[config.mk]
export PLATFORM = asap7
export DESIGN_NAME = func_sweep_ctrl
export DESIGN_NICKNAME = d
export VERILOG_FILES = /design/src/rtl/func_sweep_ctrl.sv
export SDC_FILE = /design/constraint.sdc
export NUM_CORES = 1
export LEC_CHECK = 0
export ABC_CLOCK_PERIOD_IN_PS = 370
export BUFFER_PORTS_ARGS = -buffer_cell BUFx2_ASAP7_75t_R
export CORE_ASPECT_RATIO = 1.2
export CORE_MARGIN = 1.5
export CORE_UTILIZATION = 35
export CORNER = TC
export DETAILED_ROUTE_END_ITERATION = 8
export SYNTH_ARGS = -nofsm -noshare
export SYNTH_HDL_FRONTEND = slang
export SYNTH_SLANG_ARGS = --single-unit
[constraint.sdc]
# times in ps, capacitances in fF
create_clock -name clk -period 370 [get_ports clk]
set_clock_uncertainty 20 [all_clocks]
set_input_delay 55.5 -clock clk [delete_from_list [all_inputs] [get_ports clk]]
set_output_delay 55.5 -clock clk [all_outputs]
set_load 0.5 [all_outputs]
[src/rtl/func_sweep_ctrl.sv]
// func_sweep_ctrl: drives rows 0..15 of the shared {w,x,y,z} bus into the
// truth-table function blocks, waits SETTLE_CYCLES per row, samples f_in
// and streams each row out over a valid/ready handshake while building a
// 16-bit rotate-XOR signature of the whole sweep.
//
// Ports:
//   clk, rst_n      clock, asynchronous active-low reset
//   start, abort    begin sweep (IDLE only) / cancel sweep in progress
//   wxyz            row driven to the function blocks (w=bit3 .. z=bit0)
//   f_in            function outputs, bit k = fk
//   row_valid/ready handshake for row_idx / row_data
//   busy, done      not-IDLE flag, one-cycle pulse after row 15 accepted
//   signature       sweep signature, held until the next start
//
// Optional feature macro: SWEEP_CHECK_EN adds exp_in (golden row value from
// an external ROM) and mism_cnt (count of accepted rows that differ).
module func_sweep_ctrl #(
    parameter int SETTLE_CYCLES = 2,
    parameter int NUM_F         = 10
) (
    input  logic             clk,
    input  logic             rst_n,
    input  logic             start,
    input  logic             abort,
    output logic [3:0]       wxyz,
    input  logic [NUM_F-1:0] f_in,
    output logic             row_valid,
    input  logic             row_ready,
    output logic [3:0]       row_idx,
    output logic [NUM_F-1:0] row_data,
    output logic             busy,
    output logic             done,
    output logic [15:0]      signature
`ifdef SWEEP_CHECK_EN
    ,
    input  logic [NUM_F-1:0] exp_in,
    output logic [4:0]       mism_cnt
`endif
);

    typedef enum logic [1:0] {
        ST_IDLE   = 2'd0,
        ST_SETTLE = 2'd1,
        ST_WAIT   = 2'd2
    } state_t;

    // Counter is loaded with SETTLE_CYCLES-1 so the capture happens on the
    // last settle cycle, giving exactly SETTLE_CYCLES cycles in SETTLE.
    localparam logic [3:0] LP_CNT_LAST = 4'(SETTLE_CYCLES - 1);

    state_t           r_state;
    logic [3:0]       r_row;
    logic [3:0]       r_cnt;
    logic [3:0]       r_wxyz;
    logic             r_valid;
    logic [3:0]       r_row_idx;
    logic [NUM_F-1:0] r_row_data;
    logic             r_busy;
    logic             r_done;
    logic [15:0]      r_sig;

    logic             w_hs;
    logic [15:0]      w_sig_next;

    assign w_hs       = r_valid & row_ready;
    assign w_sig_next = {r_sig[14:0], r_sig[15]} ^ 16'(r_row_data);

`ifdef SWEEP_CHECK_EN
    logic [4:0] r_mism;
    logic       w_mism_hit;

    assign w_mism_hit = (r_row_data != exp_in);
    assign mism_cnt   = r_mism;

    always_ff @(posedge clk or negedge rst_n) begin
        if (!rst_n) begin
            r_mism <= 5'd0;
        end else if (r_state == ST_IDLE) begin
            if (start && !abort) begin
                r_mism <= 5'd0;
            end
        end else if (r_state == ST_WAIT && !abort && w_hs && w_mism_hit) begin
            r_mism <= r_mism + 5'd1;
        end
    end
`endif

    always_ff @(posedge clk or negedge rst_n) begin
        if (!rst_n) begin
            r_state    <= ST_IDLE;
            r_row      <= 4'd0;
            r_cnt      <= 4'd0;
            r_wxyz     <= 4'd0;
            r_valid    <= 1'b0;
            r_row_idx  <= 4'd0;
            r_row_data <= '0;
            r_busy     <= 1'b0;
            r_done     <= 1'b0;
            r_sig      <= 16'd0;
        end else begin
            r_done <= 1'b0;
            unique case (r_state)
                ST_IDLE: begin
                    r_wxyz <= 4'd0;
                    if (start && !abort) begin
                        r_row   <= 4'd0;
                        r_sig   <= 16'd0;
                        r_cnt   <= LP_CNT_LAST;
                        r_busy  <= 1'b1;
                        r_state <= ST_SETTLE;
                    end
                end
                ST_SETTLE: begin
                    if (abort) begin
                        r_state <= ST_IDLE;
                        r_valid <= 1'b0;
                        r_busy  <= 1'b0;
                        r_wxyz  <= 4'd0;
                    end else if (r_cnt == 4'd0) begin
                        r_row_data <= f_in;
                        r_row_idx  <= r_row;
                        r_valid    <= 1'b1;
                        r_state    <= ST_WAIT;
                    end else begin
                        r_cnt <= r_cnt - 4'd1;
                    end
                end
                ST_WAIT: begin
                    // abort wins over a same-cycle handshake; the row is
                    // then not folded into the signature.
                    if (abort) begin
                        r_state <= ST_IDLE;
                        r_valid <= 1'b0;
                        r_busy  <= 1'b0;
                        r_wxyz  <= 4'd0;
                    end else if (w_hs) begin
                        r_sig   <= w_sig_next;
                        r_valid <= 1'b0;
                        if (r_row == 4'd15) begin
                            r_done  <= 1'b1;
                            r_busy  <= 1'b0;
                            r_wxyz  <= 4'd0;
                            r_state <= ST_IDLE;
                        end else begin
                            r_row   <= r_row + 4'd1;
                            r_wxyz  <= r_row + 4'd1;
                            r_cnt   <= LP_CNT_LAST;
                            r_state <= ST_SETTLE;
                        end
                    end
                end
                default: begin
                    r_state <= ST_IDLE;
                    r_valid <= 1'b0;
                    r_busy  <= 1'b0;
                    r_wxyz  <= 4'd0;
                end
            endcase
        end
    end

    assign wxyz      = r_wxyz;
    assign row_valid = r_valid;
    assign row_idx   = r_row_idx;
    assign row_data  = r_row_data;
    assign busy      = r_busy;
    assign done      = r_done;
    assign signature = r_sig;

endmodule

## After elaboration in Yosys (flattened, before gate mapping)

Cells that the tools add are included.

| storage, ports and cells | value |
|---|---|
| register bits | 47 |
| bits in latches | 0 |
| bits in writable memories | 0 |
| ROM bits | 0 |
| bits of input ports | 15 |
| logic and storage cells | 86 |
| memories | 0 |

| operators by class | value |
|---|---|
| $add $sub $neg | 2 |
| $mul | 0 |
| div/mod/pow operators | 0 |
| order comparisons | 0 |
| equal/unequal tests | 13 |
| shift operators | 0 |
| mux-type cells | 43 |
| bitwise gates (word level) | 4 |
| reductions and logical operators | 14 |

Operators by type and width:

| kind | count |
|---|---|
| 4-bit 2-to-1 mux | 14 |
| 16-bit 2-to-1 mux | 3 |
| 16-bit case mux with 2 select lines | 1 |
| 4-bit case mux with 2 select lines | 2 |
| 16-bit by 10-bit bitwise XOR with 16-bit output | 1 |
| 1-bit 2-to-1 mux | 14 |
| 2-bit inequality test (second input constant) | 7 |
| 4-bit case mux with 3 select lines | 1 |
| 2-bit 2-to-1 mux | 5 |
| 3-bit inequality test (second input constant) | 3 |
| 3-bit AND reduction | 3 |
| 4-bit AND reduction | 2 |
| 7-bit AND reduction | 1 |
| 1-bit case mux with 3 select lines | 2 |
| 2-bit case mux with 3 select lines | 1 |
| 5-bit AND reduction | 1 |
| 4-bit by 1-bit adder with 4-bit output (second input constant) | 1 |
| 4-bit == test (second input constant) | 1 |
| 4-bit zero test | 1 |
| 4-bit by 1-bit subtractor with 4-bit output (second input constant) | 1 |
| 3-bit nonzero test | 1 |
| 2-bit by 1-bit == test with 1-bit output (second input constant) | 1 |
| 2-bit == test (second input constant) | 1 |
| 2-bit zero test | 1 |
| other kinds (6) | 7 |

## Depth between registers and ports, before layout

Gate-level depths: netlist of the first run.

| depth | value |
|---|---|
| depth after elaboration | 5 |
| mapped depth | 7 |
| depth with buffers taken out | 6 |

## Worst setup path before layout of the first run

Ideal clock, no wire load.

| timing path | value |
|---|---|
| kind | register to register |
| start point | register r_state[1] |
| end point | register r_busy (netlist: busy) |
| arrival | 233.5 ps |
| data required time | 323.5 ps |
| path slack | 90.0 ps |
| cell stages (with the launch flop) | 7 |
| buffers on the path | 1 |
| period minus slack after synthesis | 280.0 ps |
| cells stage by stage | DFFASRHQNx1 > INVx1 > BUFx3 > OA211x2 > OA21x2 > OR4x1 > AOI21x1 |

| on the way | value |
|---|---|
| word-level cells in the longest chain between the ends | 3 |
| elaborated cells between the ends (all ways) | 9 |
| those cells by class | eq/ne (6); mux (1); reduce/logical (2) |

Ends and longest elaborated chain:

| element | line | RTL |
|---|---|---|
| start: declaration | 51 | `state_t r_state;` |
| start signal: assignment | 90 | `r_state <= ST_IDLE;` |
| start signal: assignment | 110 | `r_state <= ST_SETTLE;` |
| start signal: assignment | 115 | `r_state <= ST_IDLE;` |
| 2-bit == test (tied with other cells) | 102 | `unique case (r_state)` |
| 3-bit inequality test (no line) or 2-bit inequality test (tied branches) | - |  |
| 4-bit AND reduction (no line) | - |  |
| end signal: assignment | 97 | `r_busy <= 1'b0;` |
| end signal: assignment | 109 | `r_busy <= 1'b1;` |
| end signal: assignment | 117 | `r_busy <= 1'b0;` |
| end: declaration | 58 | `logic r_busy;` |

Several ways; a longest one is shown, not always the timed one.
A chain may end at the register's enable or synchronous reset.

## Final worst setup path of the first run

| timing path | value |
|---|---|
| start point | register r_cnt[0] |
| end point | register r_row_idx[2] (netlist: row_idx[2]) |

| on the way | value |
|---|---|
| word-level cells in the longest chain between the ends | 2 |

Ends and longest elaborated chain:

| element | line | RTL |
|---|---|---|
| start: declaration | 53 | `logic [3:0] r_cnt;` |
| start signal: assignment | 125 | `r_cnt <= r_cnt - 4'd1;` |
| 4-bit zero test | 119 | `end else if (r_cnt == 4'd0) begin` |
| 3-bit AND reduction (no line) | - |  |
| end signal: assignment | 121 | `r_row_idx <= r_row;` |
| end: declaration | 56 | `logic [3:0] r_row_idx;` |

No other way between the ends.

==> impl_metrics.ini, run 1 <==
[setup_path]
slowest_delay_ps = 87
cp-start-kind = register
cp_cell_sequence = AND4x1 -> INVx1 -> OR4x1 -> BUFx3 -> NAND2x1 -> OA21x2
path_class = register to register
cp_data_arrival_time_ps = 344
cp_slowest_cell = DFFASRHQNx1
r2r-start = r_cnt[0]
cp_max_fo = 29
critPathBufInv = 2
startpoint = r_cnt[0]
required_ps = 391
endpoint_kind = register
cp_top_family = simple AND/OR/NAND/NOR gates

[floorplanning]
die-area_sq_um = 168
io-pin-count = 52
die_h_um = 13.9
coreArea_sq_um = 95.5
initial_core_util_pct = 36.4
num_rows = 39
die_x_um = 12.1

[sta]
tightest_slew_ps = 216
fin_crit_ps = 323
timing.final.max_slew_violations = 0
rsz0062_at_grt = no
slew_headroom_pct = 32.4
fin_setup_tns_ps = 0
timing.final.crit_share_pct = 87.4
finalHoldViolCount = 0
worst_slack_ps = 46.6
setup_violations = 0
whs_ps = 2.63
max_freq_mhz = 3090

[synthesis]
postSynthAreaPerCell_sq_um = 0.147
synth_ff_type = DFFASRHQNx1
synth_cell_type_count = 27
ys_seq_area_share_pct = 51.3
ys_top_cells_by_area = DFFASRHQNx1 (51%), OA21x2 (8.5%), INVx1 (6.3%)
synth-seq-cells = 47
syn-cell-area_sq_um = 34.8
synth_most_common_cell = INVx1
yosysTopAreaCell = DFFASRHQNx1
synthTopCellsByCount = INVx1 (50), DFFASRHQNx1 (47), OA21x2 (29)
yosysWarnings = 1
async_reset_ff_share_pct = 100
synth_cells = 236
synth_top_area_share_pct = 51.3

[detailed_routing]
wl_per_cell_um = 1.55
vias = 2350
drcViolationCount = 0
wl_um = 654
viasPerCell = 5.56
first_iter_violations = 62
ant_nets = 0
drtPass1Iterations = 2

[layout]
area_delta_synth_final_pct = 25.3
drive_gt1_share_pct = 35.7
nets = 359
antenna_cells = 0

[clock_network]
cts_buffers = 5
cts_sinks = 47
worstSkewPairLatency_ps = 56
path_clk_slew_ps = 43
cts_resized = 0
clockBufferDepth = 2
h-tree-depth = 2
clockRootBuffer = BUFx2
cts_tree = done

[global_routing]
m4_usage_pct = 1.64
grt_pass1_vias = 2169
gr-total-overflow = 0
top_usage_layer = M2
grt_max_degree = 48
m3_usage_pct = 9.72
grt_use_m2_pct = 10.9
grt_pass1_wl_um = 1080
grt.total_usage_pct = 4.88

[pwr]
p_leak_nw = 27.9
switching_share_pct = 36.8
p_seq_share_pct = 42.4
ir_drop_v = 0.00374
p_per_area_nw_per_um2 = 13800
internal-power_w = 0.000378
clkPwrFrac_pct = 11.2
pwr-share-comb_pct = 46.4
p_sw_w = 0.000221

[place]
pre_cts_slack_ps = 61.2
dp_hpwl_um = 487
io_buffers = 51
gp_congestion = 0.510

[run_status]
status = finished clean

[min_path]
hold_path_class = input pin to register
min_from = abort

[flow_run]
maxCapViolations = 0
[layout by cell type, fill, tap and decap left out, drive strengths merged, types with 4 or more instances in the layout]
cell and count:
OR4 5, OAI22 6, OA21 29, DFFASRHQN 47
AO32 4, BUF 71, OR3 4, TIEHI 47
INV 53, OAI21 15, AO21 4, NOR2 4
OR2 4, NAND2 24, XNOR2 10
[tightest hold or removal path: cells and delay by family]
family | cells | cell delay (ps)
AO/OA/AOI/OAI | 1 | 9
buffers and inverters | 1 | 18
AND/OR/NAND/NOR | 1 | 18
[registers in the layout, summed over array words and instances (netlist names)]
signal,cells
busy,1
row_idx,4
r_row,4
done,1
signature,16
r_cnt,4
row_data,10
row_valid,1
r_state,2
wxyz,4
[cell families (layout without fill, tap and decap cells)]
family / Yosys count / after routing / synth area share [%]
DFF: 47 / 47 / 51.3
buffers and inverters: 61 / 124 / 9.06
other: 1 / 47 / 0.126
xor gates and xnor gates: 11 / 11 / 5.08
and+or+nand+nor: 49 / 49 / 12.6
AOI/OAI and AO/OA: 67 / 67 / 21.9
[power by group through the flow]
| stage | Sequential, W | Clock (W) | Combinational (W) |
|---|---|---|---|
| after floorplan | 0.000249 | 0 | 0.000218 |
| after global placement | 0.000260 | 0 | 0.000278 |
| after detailed placement | 0.000260 | 0 | 0.000279 |
| after CTS | 0.000255 | 0.0000702 | 0.000282 |
| after global routing | 0.000259 | 0.0000741 | 0.000296 |
| final | 0.000254 | 0.0000672 | 0.000278 |
[final timing paths]
kind / depth (start not counted) / to / slack (ps)
hold reg to reg: 1 / busy / 36
max in group asynchronous: 1 / row_data[0] / 271
setup / recovery: 6 / row_idx[2] / 47
setup reg to reg: 6 / row_idx[2] / 47
hold / removal: 3 / busy / 3
min in group asynchronous: 1 / row_data[6] / 17
[routing by layer]
layer	wire (um)	up-vias
M1	-	924
M2	256	1287
M3	326	105
M4	46	34
M5	24	0
M6	0	0
M7	0	-
[layout make-up]
cell class,count,area [sq um]
clock buffer,6,0.437
clock inverter,2,0.146
timing repair buffer,65,4.84
tap,78,2.27
inverter,51,2.25
fill,526,52.0
tie,47,2.06
multi-input combinational,127,13.7
sequential,47,17.8
[stage by stage]
stage / utilization, % / instances / power [W] / instance area, sq um
finish: 45.6 / 423 / 0.000599 / 43.6
global placement: 44.2 / 404 / 0.000538 / 42.2
CTS: 45.5 / 422 / 0.000608 / 43.5
floorplan: - / 282 / 0.000467 / 36.8
detailed placement: 44.2 / 404 / 0.000539 / 42.2
global route: 45.6 / 423 / 0.000629 / 43.6
[timing repair]
action,CTS,global route
hold endpoints to repair,10,1
setup buffers,0,0
hold buffers,10,1
Power figures use the tool's default switching activity.
==> inputs of run 2 (changes only) <==
--- a/config.mk
+++ b/config.mk
@@ -9,9 +9,11 @@
 export BUFFER_PORTS_ARGS = -buffer_cell BUFx2_ASAP7_75t_R
 export CORE_ASPECT_RATIO = 1.2
 export CORE_MARGIN = 1.5
-export CORE_UTILIZATION = 35
+export CORE_UTILIZATION = 46
 export CORNER = TC
 export DETAILED_ROUTE_END_ITERATION = 8
+export PLACE_DENSITY = 0.69
+export SLEW_MARGIN = 15
 export SYNTH_ARGS = -nofsm -noshare
 export SYNTH_HDL_FRONTEND = slang
 export SYNTH_SLANG_ARGS = --single-unit
==> run 2 against run 1 <==
Net effect:
- first-iteration DRC count down 16%
- critical path depth down 1
- global-route usage up 0.91 points
- final cell count down 2.1%
- sequential share of layout area up 0.055 points
- maximum frequency up 4.7%
- hold slack better by 2.2 ps
- flip-flop and latch count unchanged
- via count up 2.9%
- sequential power about the same
- total power up 1.9%
- routed wire length down 2.3%
==> impl_metrics.ini, run 2 (synthesis results as in run 1) <==
[run_status]
status = finished clean

[clock_network]
cts_buffers = 5
clockBufferDepth = 2
cts_sinks = 47
worstSkewPairLatency_ps = 57
h-tree-depth = 2
clockRootBuffer = BUFx2
cts_tree = done
path_clk_slew_ps = 43

[setup_path]
r2r_cells = 5
critPathBufInv = 1
cp_data_arrival_time_ps = 326
cp-start-kind = register
slowest_delay_ps = 81
cp_top_family = compound AO/OA/AOI/OAI gates
endpoint_kind = register
cp_cell_sequence = INVx1 -> OA211x2 -> OA21x2 -> OR4x1 -> AOI21x1
r2r-end = busy
path_class = register to register
r2r-start = r_state[1]
required_ps = 387
r2r_slack_ps = 61
cp_slowest_cell = DFFASRHQNx1
cp_max_fo = 11

[place]
io_buffers = 51
place_inst = 395
gp_congestion = 0.535
dp_hpwl_um = 471

[detailed_routing]
vias = 2417
ant_nets = 0
drcViolationCount = 0
drtPass1Iterations = 2
first_iter_violations = 52
viasPerCell = 5.84
wl_um = 639
wl_per_cell_um = 1.54

[sta]
fin_setup_tns_ps = 0
setup_violations = 0
tightest_slew_ps = 211
finalHoldViolCount = 0
rsz0062_at_grt = no
fin_crit_ps = 309
timing.final.max_slew_violations = 0
timing.final.crit_share_pct = 83.5
max_freq_mhz = 3240
slew_headroom_pct = 34.2

[floorplanning]
die-area_sq_um = 137
num_rows = 34
io-pin-count = 52
initial_core_util_pct = 48.0
die_h_um = 12.5
coreArea_sq_um = 72.4
die_x_um = 10.9

[layout]
final_common_cell = BUFx2
antenna_cells = 0
drive_gt1_share_pct = 35.8
fill_cells = 400
area_delta_synth_final_pct = 25.2
nets = 360
largest_reg_flops = 16
final_cell_mix = BUFx2 (67), INVx1 (50), DFFASRHQNx1 (47), TIEHIx1 (47), OA21x2 (29)
instances_no_fill = 414
fin_util_pct = 60.1

[pwr]
p_per_area_nw_per_um2 = 14000
ir_drop_v = 0.00277
p_leak_nw = 28.4
power_w = 0.000611

[min_path]
min_from = start
hold_path_class = input pin to register
hold_end = busy
hold_path_depth = 4

[global_routing]
grt_pass1_vias = 2229
grt_pass1_wl_um = 1040
grt.total_usage_pct = 5.79
gr-total-overflow = 0
grt_max_degree = 48

[flow_run]
maxCapViolations = 0
==> run 2: metal layers <==
layer / track usage [%] / up-vias / routed length (um)
M6: 0 / 0 / 0
M3: 11.3 / 147 / 302
M7: 0 / - / 0
M5: 2.06 / 0 / 24
M2: 13.0 / 1315 / 251
M1: - / 926 / -
M4: 1.90 / 29 / 61
==> run 2: repair_timing <==
action                                 in CTS  in global routing
resized for setup                           0                  0
endpoints found under the hold margin      10                  1
setup buffers                               0                  0
hold buffers                               10                  1
==> run 2: cell type report <==
class / count / area (sq um) / share of cell area, %
flip-flops and latches: 47 / 17.8 / 41.0
well taps: 68 / 1.98 / 4.56
inverters: 51 / 2.25 / 5.16
repair buffers: 66 / 4.93 / 11.3
clock buffers: 6 / 0.539 / 1.24
tie cells: 47 / 2.06 / 4.73
multi-input cells: 127 / 13.7 / 31.6
clock inverters: 2 / 0.190 / 0.436
==> run 2: worst min-delay path: stages <==
cell and delay [ps]:
BUFx2 16, INVx1 7, OR4x1 16, AOI21x1 9
==> run 2: report_power, final <==
group | switching [W] | internal [W]
Clock | 0.0000512 | 0.0000261
Combinational | 0.000119 | 0.000160
Sequential | 0.0000544 | 0.000200
==> run 2: worst max-delay path by stage <==
stage               start  endpoint  slack (ps)  cells past startpoint
2_1_floorplan  r_state[1]      busy          90                      6
3_3_place_gp   r_state[1]      busy          71                      5
3_5_place_dp   r_state[1]  r_row[1]          67                      6
4_1_cts        r_state[1]      busy          62                      5
5_1_grt        r_state[1]      busy          52                      5
6_report       r_state[1]      busy          61                      5
==> run 2: metrics by stage <==
step	area, sq um	worst slack, ps	hold WS [ps]
floorplan	36.8	90.0	14.3
global placement	42.0	70.8	38.1
detailed placement	42.0	67.4	38.2
CTS	43.4	62.4	0.208
global route	43.5	52.4	1.08
finish	43.5	61.1	4.80
